[config.mk]
export PLATFORM = asap7
export DESIGN_NAME = ac_exec_sequencer
export DESIGN_NICKNAME = d
export VERILOG_FILES = /design/src/rtl/ac_exec_sequencer.sv
export SDC_FILE = /design/constraint.sdc
export NUM_CORES = 1
export LEC_CHECK = 0
export BUFFER_PORTS_ARGS = -buffer_cell BUFx2_ASAP7_75t_R
export CORE_MARGIN = 1
export CORE_UTILIZATION = 35
export CORNER = BC
export DETAILED_ROUTE_END_ITERATION = 10
export GPL_TIMING_DRIVEN = 0
export HOLD_SLACK_MARGIN = 2.0
export MAX_ROUTING_LAYER = M5
export PLACE_DENSITY = 0.74
export SYNTH_ARGS = -nofsm -noshare
export SYNTH_HDL_FRONTEND = slang
export SYNTH_SLANG_ARGS = --single-unit
[constraint.sdc]
# times in ps, capacitances in fF
create_clock -name clk -period 154 [get_ports clk]
set_input_delay 7.7 -clock clk [delete_from_list [all_inputs] [get_ports clk]]
set_output_delay 7.7 -clock clk [all_outputs]
set_load 1 [all_outputs]
[src/rtl/ac_exec_sequencer.sv]
// ac_exec_sequencer: owns AC, DR and E and walks one instruction at a time
// through IDLE -> (FETCH) -> (EXEC) -> IDLE. The operand is read into DR
// over a req/ack handshake. One ALU strobe is driven in EXEC, and the ALU
// result is written back into AC and E.
// Optional feature macro: MEM_TIMEOUT_EN. When it is defined, a FETCH that
// sees no ack for TIMEOUT_CYCLES cycles is abandoned with done+err.
module ac_exec_sequencer #(
  parameter int DATA_W         = 8,
  parameter int ADDR_W         = 8,
  parameter int TIMEOUT_CYCLES = 15
) (
  input  logic              clk,
  input  logic              rst,
  input  logic              start,
  input  logic [3:0]        opcode,
  input  logic [ADDR_W-1:0] addr,
  output logic              mem_rd_req,
  output logic [ADDR_W-1:0] mem_addr,
  input  logic              mem_rd_ack,
  input  logic [DATA_W-1:0] mem_rdata,
  output logic              alu_and,
  output logic              alu_add,
  output logic              alu_lda,
  output logic              alu_cma,
  output logic              alu_cir,
  output logic              alu_cil,
  output logic [DATA_W-1:0] ac,
  output logic [DATA_W-1:0] dr,
  output logic              e,
  output logic              cin,
  input  logic [DATA_W-1:0] alu_data,
  input  logic              alu_carry,
  output logic              busy,
  output logic              done,
  output logic              err
);

  typedef enum logic [1:0] {S_IDLE, S_FETCH, S_EXEC} state_t;

  localparam logic [3:0] OP_AND = 4'd0;
  localparam logic [3:0] OP_ADD = 4'd1;
  localparam logic [3:0] OP_LDA = 4'd2;
  localparam logic [3:0] OP_CMA = 4'd3;
  localparam logic [3:0] OP_CIR = 4'd4;
  localparam logic [3:0] OP_CIL = 4'd5;
  localparam logic [3:0] OP_CLA = 4'd6;
  localparam logic [3:0] OP_CLE = 4'd7;
  localparam logic [3:0] OP_CME = 4'd8;

  state_t            r_state;
  state_t            w_state_nxt;
  logic [3:0]        r_op;
  logic [ADDR_W-1:0] r_addr;
  logic [DATA_W-1:0] r_ac;
  logic [DATA_W-1:0] r_dr;
  logic              r_e;
  logic              r_done;
  logic              r_err;
  logic              w_timeout;

  // Reject a timeout length that cannot be counted.
  if (TIMEOUT_CYCLES < 1) begin : g_cfg_check
    $error("TIMEOUT_CYCLES must be at least 1");
  end

`ifdef MEM_TIMEOUT_EN
  localparam int CNT_W = $clog2(TIMEOUT_CYCLES + 1);
  logic [CNT_W-1:0] r_cnt;

  // Count ack-less FETCH cycles; the count is held at zero outside FETCH, so it starts clean on every entry.
  always_ff @(posedge clk) begin
    if (rst || r_state != S_FETCH) r_cnt <= '0;
    else if (!mem_rd_ack)          r_cnt <= r_cnt + CNT_W'(1);
  end

  assign w_timeout = (r_state == S_FETCH) && !mem_rd_ack &&
                     (r_cnt == CNT_W'(TIMEOUT_CYCLES - 1));
`else
  assign w_timeout = 1'b0;
`endif

  // State register.
  always_ff @(posedge clk) begin
    if (rst) r_state <= S_IDLE;
    else     r_state <= w_state_nxt;
  end

  // Next-state decode and the one-hot ALU strobes, which are a function of state only.
  always_comb begin
    w_state_nxt = r_state;
    alu_and     = 1'b0;
    alu_add     = 1'b0;
    alu_lda     = 1'b0;
    alu_cma     = 1'b0;
    alu_cir     = 1'b0;
    alu_cil     = 1'b0;
    case (r_state)
      S_IDLE: begin
        if (start) begin
          if (opcode <= OP_LDA)      w_state_nxt = S_FETCH;
          else if (opcode <= OP_CIL) w_state_nxt = S_EXEC;
        end
      end
      S_FETCH: begin
        if (mem_rd_ack)     w_state_nxt = S_EXEC;
        else if (w_timeout) w_state_nxt = S_IDLE;
      end
      S_EXEC: begin
        w_state_nxt = S_IDLE;
        case (r_op)
          OP_AND:  alu_and = 1'b1;
          OP_ADD:  alu_add = 1'b1;
          OP_LDA:  alu_lda = 1'b1;
          OP_CMA:  alu_cma = 1'b1;
          OP_CIR:  alu_cir = 1'b1;
          OP_CIL:  alu_cil = 1'b1;
          default: ;
        endcase
      end
      default: w_state_nxt = S_IDLE;
    endcase
  end

  // Datapath registers and the registered done/err pulses.
  always_ff @(posedge clk) begin
    if (rst) begin
      r_op   <= '0;
      r_addr <= '0;
      r_ac   <= '0;
      r_dr   <= '0;
      r_e    <= 1'b0;
      r_done <= 1'b0;
      r_err  <= 1'b0;
    end else begin
      r_done <= 1'b0;
      r_err  <= 1'b0;
      case (r_state)
        S_IDLE: begin
          if (start) begin
            r_op   <= opcode;
            r_addr <= addr;
            case (opcode)
              OP_AND, OP_ADD, OP_LDA, OP_CMA, OP_CIR, OP_CIL: ;
              OP_CLA: begin r_ac <= '0;   r_done <= 1'b1; end
              OP_CLE: begin r_e  <= 1'b0; r_done <= 1'b1; end
              OP_CME: begin r_e  <= ~r_e; r_done <= 1'b1; end
              default: begin r_done <= 1'b1; r_err <= 1'b1; end
            endcase
          end
        end
        S_FETCH: begin
          if (mem_rd_ack) r_dr <= mem_rdata;
          else if (w_timeout) begin
            r_done <= 1'b1;
            r_err  <= 1'b1;
          end
        end
        S_EXEC: begin
          r_ac   <= alu_data;
          r_done <= 1'b1;
          case (r_op)
            OP_ADD:  r_e <= alu_carry;
            OP_CIR:  r_e <= r_ac[0];
            OP_CIL:  r_e <= r_ac[DATA_W-1];
            default: ;
          endcase
        end
        default: ;
      endcase
    end
  end

  assign mem_rd_req = (r_state == S_FETCH);
  assign mem_addr   = r_addr;
  assign busy       = (r_state != S_IDLE);
  assign ac         = r_ac;
  assign dr         = r_dr;
  assign e          = r_e;
  assign cin        = 1'b0;
  assign done       = r_done;
  assign err        = r_err;

endmodule

Word level (Yosys, flattened, before mapping)
Cells that the tools add are included.
- bits in registers: 33
- output and inout port bits: 36
- order comparisons: 2
- eq/ne operators: 21
- mux-type cells: 28
- bitwise operators: 3
- reduce and logical (&&, ||, !) cells: 13
- operators by type and width (kind ; count):
    4-bit by 3-bit equality test with 1-bit output (second input constant) ; 6
    4-bit by 2-bit equality test with 1-bit output (second input constant) ; 4
    1-bit 2-to-1 mux ; 16
    8-bit 2-to-1 mux ; 2
    8-bit case mux with 2 select lines ; 1
    9-bit OR reduction ; 1
    4-bit by 1-bit equality test with 1-bit output (second input constant) ; 2
    4-bit zero test ; 2
    2-bit 2-to-1 mux ; 4
    3-bit != test (second input constant) ; 2
    1-bit case mux with 2 select lines ; 3
    3-bit AND reduction ; 2
    6-bit OR reduction ; 1
    4-bit equality test (second input constant) ; 1
    4-bit by 2-bit less-or-equal comparator with 1-bit output (second input constant) ; 1
    4-bit by 3-bit less-or-equal comparator with 1-bit output (second input constant) ; 1
    2-bit != test (second input constant) ; 2
    4-bit != test (second input constant) ; 1
    2-bit case mux with 2 select lines ; 1
    2-bit AND reduction ; 2
    4-bit AND reduction ; 1
    2-bit nonzero test ; 2
    1-bit inverter ; 3
    1-bit case mux with 3 select lines ; 1
    other kinds (5) ; 5

Logic depth before layout (Yosys ltp)
Gate-level depths: netlist of the first run.
- depth in word-level cells: 5
- mapped depth: 6
- gate-level depth less buffers: 5

Worst setup path before layout of the first run
Ideal clock, no wire load.
- path kind: register to register
- start: register r_state[1]
- end: register r_dr[6], in the netlist dr[6]
- setup time: 15.2 ps
- data arrival time: 151.6 ps
- path slack: -12.8 ps
- cell stages (with the launch flop): 7
- period minus slack after synthesis: 166.8 ps
- path through: DFFHQNx1 -> INVx4 -> OR3x1 -> BUFx3 -> BUFx6f -> NAND2x1 -> OA211x2
- cells in the longest elaborated chain, start to end: 2
- ends and longest elaborated chain (item ; RTL line ; source):
    start, declared ; 50 ; state_t r_state;
    start signal, assigned ; 85 ; else r_state <= w_state_nxt;
    2-bit by 1-bit equality test with 1-bit output ; 137 ; case (r_state)
    2-bit AND reduction (no source line) ; - ;
    end signal, assigned ; 152 ; if (mem_rd_ack) r_dr <= mem_rdata;
    end, declared ; 55 ; logic [DATA_W-1:0] r_dr;
No other way between the ends.
A chain may end at the register's enable or synchronous reset.

Worst setup path after layout of the first run
- start: register r_state[1]
- end: output port alu_lda
- cells in the longest elaborated chain, start to end: 2
- ends and longest elaborated chain (item ; RTL line ; source):
    2-bit equality test ; 97 ; case (r_state)
    1-bit 2-to-1 mux ; 97 ;
    end, declared ; 23 ; output logic alu_lda,
No other way between the ends.

==> impl_metrics.json, run 1 <==
{
  "run_status": "finished with violations",
  "violations": "negative setup slack",
  "dp.final_hpwl_um": 385,
  "holdPathStages": 3,
  "reg2reg_slack_ps": -13,
  "first_pass_iters": 2,
  "slowest_stage": "DFFHQNx2",
  "cp_cell_sequence": "INVx4 -> AND2x4 -> BUFx6f -> AND3x1 -> BUFx3",
  "grt_max_degree": 11,
  "synth_xor_area_share_pct": 0,
  "fp.dieW_um": 10.0,
  "synthArstFlopShare_pct": 0,
  "place_area_um2": 29.0,
  "yosys.area_share.simple_pct": 25.1,
  "yosysTopAreaCell": "DFFHQNx1",
  "utilization_pct": 55.8,
  "ys_seq_area_share_pct": 42.9,
  "wl_per_cell_um": 1.45,
  "startpoint_type": "flip-flop",
  "synth_nets": 218,
  "worst_slew_pin_slew_ps": 40.3,
  "final_cell_mix": "BUFx2, INVx1, DFFHQNx1, OA211x2, OR3x1",
  "synth_comb_area_leader": "simple AND/OR/NAND/NOR gates",
  "ys_types": 25,
  "finalSetupViolations": 26,
  "vias_per_cell": 5.59,
  "diodes": 0,
  "cts_sinks": 33,
  "core_area_um2": 62.2,
  "rsz0062_at_grt": "true",
  "ys.flop_type": "DFFHQNx1",
  "period_needed_ps": 167,
  "maxSlewHeadroom_pct": 87.4,
  "grt_pass1_wl_um": 864,
  "p_per_area_nw_per_um2": 20900,
  "avgSynthCellArea_um2": 0.121,
  "worstPathRequired_ps": 146,
  "ys_top_cells_by_area": "DFFHQNx1, OA211x2, INVx1",
  "synthAdderAreaFrac_pct": 0,
  "endpoint_kind": "output port",
  "cp.arrival_ps": 159,
  "dieArea_um2": 100,
  "ys_seq_elements": 33,
  "critical_path_class": "flip-flop to output port",
  "cts_buffers": 5,
  "hp-class": "primary input to flip-flop",
  "first_global_vias": 2107,
  "drive_above_1_share_pct": 57.5,
  "min_to": "mem_addr[0]",
  "netlist.area_leader.share_pct": 42.9,
  "cts.root.buffer_cell": "BUFx2",
  "drtIter0Drc": 12,
  "dpl_worst_slack_ps": -12.1,
  "fmax_mhz": 5980,
  "routed_wl_um": 545,
  "maxSlewViolCount": 0,
  "path_max_fanout": 6,
  "overflow": 0,
  "worst_path_largest_cell_delay_ps": 51,
  "cts_buffer_depth": 2,
  "min_period_over_period_pct": 109,
  "routabilityCongestion": 0.551,
  "hold_violations": 0,
  "initial_utilization_pct": 36.1,
  "grt_usage_pct": 8.74,
  "finalWorstSetupSlack_ps": -13.1,
  "path_clk_slew_ps": 24,
  "syn_to_final_growth_pct": 54.4,
  "io_buffers": 66,
  "antenna_left": 0,
  "reg2reg_depth": 6,
  "die_h_um": 10.0,
  "netlist_instances": 185,
  "fin_area_um2": 34.7,
  "cts_tree": "done",
  "ir_drop_uv": 4330,
  "dp.cells": 309,
  "final_common_cell": "BUFx2",
  "ys.warnings.count": 1,
  "layout.nets": 350,
  "reg2reg_to": "e",
  "min_from": "addr[0]",
  "htreeDepth": 2,
  "synth_compound_area_share_pct": 19.9,
  "fill_cells": 364,
  "maxCapViolations": 0,
  "num_io_pins": 69,
  "r2r_start": "r_state[1]",
  "netlist_area_um2": 22.5,
  "finClkSkew_ps": 2.40,
  "fin_setup_tns_ps": -156,
  "num_rows": 29,
  "stdcell_count": 376,
  "route.detailed.drc": 0,
  "clkLatencyLatePin_ps": 38,
  "num_vias": 2100,
  "p_leak_nw": 22.8
}
synth_stat cells (3+ instances only):
library cell,n
DFFHQNx1,33
INVx1,36
AO32x1,9
BUFx2,9
AO21x1,6
AND4x1,3
AND3x1,7
OR3x1,17
NAND2x1,11
OA211x2,23
NOR2x1,12
AND2x2,3
through the flow:
stage / power [mW] / hold WS [ps]
floorplan: 0.459 / 7.25
CTS: 0.722 / 3.50
global placement: 0.506 / 24.5
global route: 0.746 / 2.67
detailed placement: 0.507 / 24.7
finish: 0.724 / 3.99
flip-flops by register name, indices dropped and copies added (netlist names):
signal,flops
r_op,4
mem_addr,8
dr,8
err,1
e,1
ac,8
done,1
r_state,2
report_power, final:
part           switching, mW  internal [mW]
sequential            0.0122          0.346
combinational         0.0747          0.104
clock                  0.116         0.0711
total                  0.203          0.521
how the worst max path moves through the flow:
stage,slack [ps],endpoint,start,cells after the start
finish,-13,alu_lda,r_state[1],5
detailed placement,-12,dr[7],r_state[1],6
global placement,-10,dr[7],r_state[1],6
floorplan,-4,dr[6],r_state[1],6
CTS,-14,busy,r_state[1],4
global route,-19,alu_lda,r_state[1],5
per-layer routing:
| metal | up-vias | routed length, um | track usage (%) |
|---|---|---|---|
| M4 | 39 | 46 | 2.57 |
| M2 | 1061 | 212 | 13.8 |
| M7 | - | 0 | - |
| M1 | 886 | - | - |
| M6 | 0 | 0 | - |
| M5 | 0 | 32 | 3.19 |
| M3 | 114 | 253 | 13.3 |
critical path, delay by kind of cell, from the launching register on:
| kind | cells | cell delay, ps |
|---|---|---|
| and+or+nand+nor | 2 | 35 |
| buffers and inverters | 3 | 34 |
| DFF | 1 | 51 |
cell type report:
class,instances,area (um^2),area share [%]
multi-input cells,101,10.1,29.2
flip-flops and latches,33,9.67,27.9
repair buffers,125,9.56,27.6
inverters,39,1.82,5.26
well taps,58,1.69,4.88
plain buffers,11,1.14,3.28
clock buffers,7,0.554,1.60
clock inverters,1,0.0729,0.210
tie cells,1,0.0437,0.126
what timing repair did:
item	in CTS	in global routing
endpoints found under the setup margin	20	28
setup buffers	11	0
resized for setup	15	3
gates cloned	0	0
hold buffers	45	3
endpoints found under the hold margin	20	3
logic make-up (layout without fill, tap and decap cells):
logic type / Yosys count / count (layout)
simple gates: 61 / 61
buf+inv: 50 / 183
compound gates: 40 / 40
flops: 33 / 33
other cells: 1 / 1
No activity file was read; power rests on OpenSTA's default activity.
==> inputs of run 2 (changes only) <==
--- a/config.mk
+++ b/config.mk
@@ -14,6 +14,7 @@
 export HOLD_SLACK_MARGIN = 2.0
 export MAX_ROUTING_LAYER = M5
 export PLACE_DENSITY = 0.74
+export REMOVE_ABC_BUFFERS = 1
 export SYNTH_ARGS = -nofsm -noshare
 export SYNTH_HDL_FRONTEND = slang
 export SYNTH_SLANG_ARGS = --single-unit
==> run 2 against run 1 <==
The run still ends with negative setup slack unresolved; critical path depth did not move; sequential cell count did not move; sequential share of layout area decreased by 0.43 points; sequential power about the same; largest cell class is now multi-input combinational cells.
==> impl_metrics.json, run 2 (same netlist as run 1, synthesis figures left out) <==
{
  "rsz0062_at_grt": "true",
  "startpoint_type": "flip-flop",
  "holdPathStages": 3,
  "cts_buffers": 5,
  "whs_ps": 4.70,
  "cts_buffer_depth": 2,
  "critical_path_class": "flip-flop to flip-flop",
  "syn_to_final_growth_pct": 57.5,
  "routed_wl_um": 572,
  "path_max_fanout": 11,
  "final_common_cell": "BUFx2",
  "num_io_pins": 69,
  "cts_sinks": 33,
  "cts.root.buffer_cell": "BUFx2",
  "reg2reg_to": "e",
  "pwr-share-clk_pct": 31.4,
  "io_buffers": 67,
  "vias_per_cell": 5.68,
  "htreeDepth": 2,
  "num_rows": 29,
  "wl_m4_um": 53,
  "internal_power_mw": 0.596,
  "dp.final_hpwl_um": 348,
  "wl_m3_um": 268,
  "clkLatencyLatePin_ps": 37,
  "hold_violations": 0,
  "maxCapViolations": 0,
  "finClkSkew_ps": 2.52,
  "route.detailed.drc": 0,
  "multi_input_area_um2": 10.7,
  "maxSlewHeadroom_pct": 56.6,
  "fin_area_um2": 35.4,
  "hp-class": "primary input to flip-flop",
  "p_sw_mw": 0.204,
  "min_period_over_period_pct": 110,
  "diodes": 0,
  "min_from": "addr[3]",
  "overflow": 0,
  "finalSetupViolations": 11,
  "endpoint_kind": "flip-flop",
  "seqCellArea_um2": 9.71,
  "r2r_start": "r_state[0]",
  "core_area_um2": 62.2,
  "period_needed_ps": 170,
  "first_global_vias": 2120,
  "grt_max_degree": 33,
  "power_frac_seq_pct": 45.1,
  "worstPathRequired_ps": 191,
  "die_h_um": 10.0,
  "wl_m2_um": 222,
  "run_status": "finished with violations",
  "min_to": "mem_addr[3]",
  "p_total_mw": 0.800,
  "fmax_mhz": 5880,
  "fin_setup_tns_ps": -60.7,
  "fill_cells": 347,
  "num_vias": 2109,
  "ir_drop_uv": 6490,
  "utilization_pct": 56.9,
  "wl_per_cell_um": 1.54,
  "fp.dieW_um": 10.0,
  "switching_share_pct": 25.5,
  "p_per_area_nw_per_um2": 22600,
  "final_cell_mix": "BUFx2, INVx1, DFFHQNx1, OA211x2, BUFx3",
  "finalWorstSetupSlack_ps": -16.1,
  "violations": "negative setup slack",
  "dieArea_um2": 100,
  "reg2reg_depth": 5,
  "grt_usage_pct": 8.92,
  "initial_utilization_pct": 36.1,
  "drtIter0Drc": 19,
  "maxSlewViolCount": 0,
  "p_leak_nw": 23.7,
  "grt_pass1_wl_um": 886,
  "cp.arrival_ps": 207,
  "path_clk_slew_ps": 24,
  "layout.nets": 345,
  "worst_slew_pin_slew_ps": 139,
  "routabilityCongestion": 0.576,
  "place_area_um2": 28.1,
  "first_pass_iters": 4,
  "drive_above_1_share_pct": 59.4,
  "comb_power_share_pct": 23.5,
  "cts_tree": "done",
  "antenna_left": 0,
  "reg2reg_slack_ps": -16
}
-- run 2: cell count changes in the layout (fill, tap and decap cells not counted), moves of 3 or more --
cell      before  now
BUFx2        120  106
BUFx3         13   20
DFFHQNx1      30   27
DFFHQNx2       3    6
-- run 2: layer usage --
| layer | vias to the layer above | share of wire [%] | global-route usage [%] |
|---|---|---|---|
| M4 | 33 | 9.3 | 2.86 |
| M6 | 0 | 0 | - |
| M2 | 1067 | 39 | 13.8 |
| M3 | 131 | 47 | 14.4 |
| M5 | 0 | 4.7 | 2.26 |
| M1 | 878 | - | - |
| M7 | - | 0 | - |
-- run 2: worst max-delay path by stage --
stage            end  slack (ps)  cells after the start       start
2_1_floorplan      e         -21                      5  r_state[1]
3_3_place_gp   dr[1]         -30                      4  r_state[1]
3_5_place_dp   dr[7]         -31                      4  r_state[1]
4_1_cts            e         -14                      6  r_state[1]
5_1_grt            e         -17                      5  r_state[0]
6_report           e         -16                      5  r_state[0]
-- run 2: final cells by class --
| type | count | area share [%] |
|---|---|---|
| clock buffer | 8 | 2.56 |
| inverter | 39 | 5.28 |
| multi-input combinational | 102 | 30.2 |
| sequential | 33 | 27.5 |
| tap | 58 | 4.78 |
| tie | 1 | 0.124 |
| timing repair buffer | 130 | 29.6 |
-- run 2: repair_timing --
item | in CTS | in global routing
setup buffers | 18 | 3
endpoints found under the hold margin | 20 | 0
gates resized for setup | 23 | 12
pin swaps | 7 | 9
cloned | 0 | 1
endpoints found under the setup margin | 29 | 35
hold buffers | 42 | 0
-- run 2: per-stage QoR --
| step | worst slack [ps] | cells |
|---|---|---|
| detailed placement | -31.4 | 299 |
| finish | -16.1 | 371 |
| global route | -16.8 | 371 |
| floorplan | -21.4 | 174 |
| global placement | -30.3 | 299 |
| CTS | -14.2 | 367 |
-- run 2: worst max-delay path, cell delays in order, from the launching register on --
cell	delay (ps)
DFFHQNx2	55
AND2x4	23
BUFx3	20
OA211x2	28
OR3x1	20
OA211x2	22
-- run 2: power groups by stage --
| stage | registers, mW | clock network, mW | logic [mW] |
|---|---|---|---|
| 2_1_floorplan | 0.372 | 0 | 0.0788 |
| 3_3_place_gp | 0.374 | 0 | 0.126 |
| 3_5_place_dp | 0.374 | 0 | 0.127 |
| 4_1_cts | 0.360 | 0.256 | 0.180 |
| 5_1_grt | 0.362 | 0.265 | 0.196 |
| 6_report | 0.361 | 0.251 | 0.188 |
==> inputs of run 3 (changes only) <==
--- a/config.mk
+++ b/config.mk
@@ -6,7 +6,7 @@
 export NUM_CORES = 1
 export LEC_CHECK = 0
 export BUFFER_PORTS_ARGS = -buffer_cell BUFx2_ASAP7_75t_R
-export CORE_MARGIN = 1
+export CORE_MARGIN = 1.2
 export CORE_UTILIZATION = 35
 export CORNER = BC
 export DETAILED_ROUTE_END_ITERATION = 10
@@ -18,3 +18,4 @@
 export SYNTH_ARGS = -nofsm -noshare
 export SYNTH_HDL_FRONTEND = slang
 export SYNTH_SLANG_ARGS = --single-unit
+export TNS_END_PERCENT = 50
==> run 3 against run 2 <==
Count of clock-buffer cells in the layout did not move; sequential cell count did not move; cell area fell by 1.2%; largest power group unchanged; combinational power barely moved; non-clock buffer count rose by 2; first-iteration DRC count rose by 150%; worst hold slack improved by 0.72 ps; wire length fell by 1.7%; critical endpoint unchanged; the flow still finishes with violations (negative setup slack).
==> impl_metrics.json, run 3 (same netlist as run 1, synthesis figures left out) <==
{
  "power_frac_seq_pct": 49.7,
  "switching_share_pct": 27.2,
  "grt_max_degree": 33,
  "endpoint_kind": "flip-flop",
  "htreeDepth": 2,
  "num_rows": 29,
  "drive_above_1_share_pct": 59.6,
  "layout.nets": 346,
  "p_sw_mw": 0.197,
  "rsz0062_at_grt": "true",
  "first_pass_iters": 2,
  "num_vias": 2093,
  "cts_sinks": 33,
  "period_needed_ps": 169,
  "grt_usage_pct": 8.10,
  "maxSlewHeadroom_pct": 56.9,
  "finalSetupViolations": 38,
  "io_buffers": 67,
  "dr.max_layer_used": "M5",
  "overflow": 0,
  "place_area_um2": 28.1,
  "cts_buffer_depth": 2,
  "finClkSkew_ps": 2.63,
  "final_cell_mix": "BUFx2, INVx1, DFFHQNx1, OA211x2, BUFx3",
  "whs_ps": 5.42,
  "cts_buffers": 5,
  "wl_m2_um": 239,
  "maxSlewViolCount": 0,
  "violations": "negative setup slack",
  "drtIter0Drc": 47,
  "fmax_mhz": 5910,
  "syn_to_final_growth_pct": 55.5,
  "route.detailed.drc": 0,
  "finalWorstSetupSlack_ps": -15.2,
  "clkLatencyLatePin_ps": 37,
  "diodes": 0,
  "wl_m4_um": 44,
  "fp.dieW_um": 10.4,
  "num_io_pins": 69,
  "hold_violations": 0,
  "initial_utilization_pct": 36.1,
  "cts_tree": "done",
  "critical_path_class": "flip-flop to flip-flop",
  "wl_per_cell_um": 1.51,
  "dpl_worst_slack_ps": -32.9,
  "worstPathRequired_ps": 190,
  "die_h_um": 10.4,
  "grt_pass1_wl_um": 881,
  "min_period_over_period_pct": 110,
  "cp.arrival_ps": 205,
  "startpoint_type": "flip-flop",
  "antenna_left": 0,
  "first_global_vias": 2023,
  "pwr-share-clk_pct": 24.1,
  "ir_drop_uv": 4380,
  "routed_wl_um": 562,
  "path_clk_slew_ps": 22,
  "internal_power_mw": 0.527,
  "dieArea_um2": 108,
  "comb_power_share_pct": 26.2,
  "path_max_fanout": 3,
  "p_leak_nw": 23.0,
  "maxCapViolations": 0,
  "routabilityCongestion": 0.545,
  "p_per_area_nw_per_um2": 20700,
  "hp-class": "primary input to flip-flop",
  "fin_area_um2": 34.9,
  "final_common_cell": "BUFx2",
  "core_area_um2": 62.2,
  "dp.final_hpwl_um": 364,
  "wl_m3_um": 253,
  "worst_slew_pin_slew_ps": 138,
  "vias_per_cell": 5.63,
  "cts.root.buffer_cell": "BUFx2",
  "run_status": "finished with violations"
}
-- run 3: timing repair --
action | 4_1_cts | 5_1_grt
hold endpoints to repair | 20 | 1
setup endpoints to repair | 29 | 39
setup buffers | 16 | 4
gates resized for setup | 17 | 15
pin swaps | 6 | 11
hold buffers | 44 | 1
-- run 3: per-stage QoR --
stage                     std cells  total power [mW]  setup TNS (ps)  utilization [%]
after global placement          299             0.500            -508             45.3
after CTS                       367             0.713            -197             54.4
after floorplan                 174             0.451            -236                -
after global routing            372             0.745            -406             56.2
after detailed placement        299             0.501            -524             45.3
final                           372             0.724            -242             56.2
-- run 3: final timing paths --
check,start,endpoint,slack [ps],depth (start not counted)
max reg2reg,r_state[1],e,-15,6
max,r_state[1],e,-15,6
min reg2reg,mem_addr[2],mem_addr[2],52,2
min,addr[7],mem_addr[7],5,3
-- run 3: final cells by class --
cell class	instances	area (um^2)
inverter	39	1.84
timing repair buffer	132	10.5
sequential	33	9.70
tie	1	0.0437
clock buffer	8	0.583
fill	340	27.2
multi-input combinational	101	10.5
tap	58	1.69
-- run 3: power groups by stage --
stage | sequential (mW) | combinational (mW) | clock [mW]
after global placement | 0.374 | 0.126 | 0
after floorplan | 0.372 | 0.0788 | 0
final | 0.360 | 0.189 | 0.174
after CTS | 0.360 | 0.176 | 0.176
after global routing | 0.361 | 0.198 | 0.186
after detailed placement | 0.374 | 0.127 | 0
-- run 3: metal layers --
layer  global-route usage, %  up-vias
M6                         -        0
M3                      12.0      115
M4                      2.83       34
M1                         -      878
M5                      2.17        0
M7                         -        -
M2                      13.4     1066
-- run 3: worst max-delay path: stages (launching register included) --
cell	delay, ps
DFFHQNx2	53
BUFx6f	18
BUFx6f	12
OA211x2	21
AO32x1	23
OR3x1	20
OA211x2	21
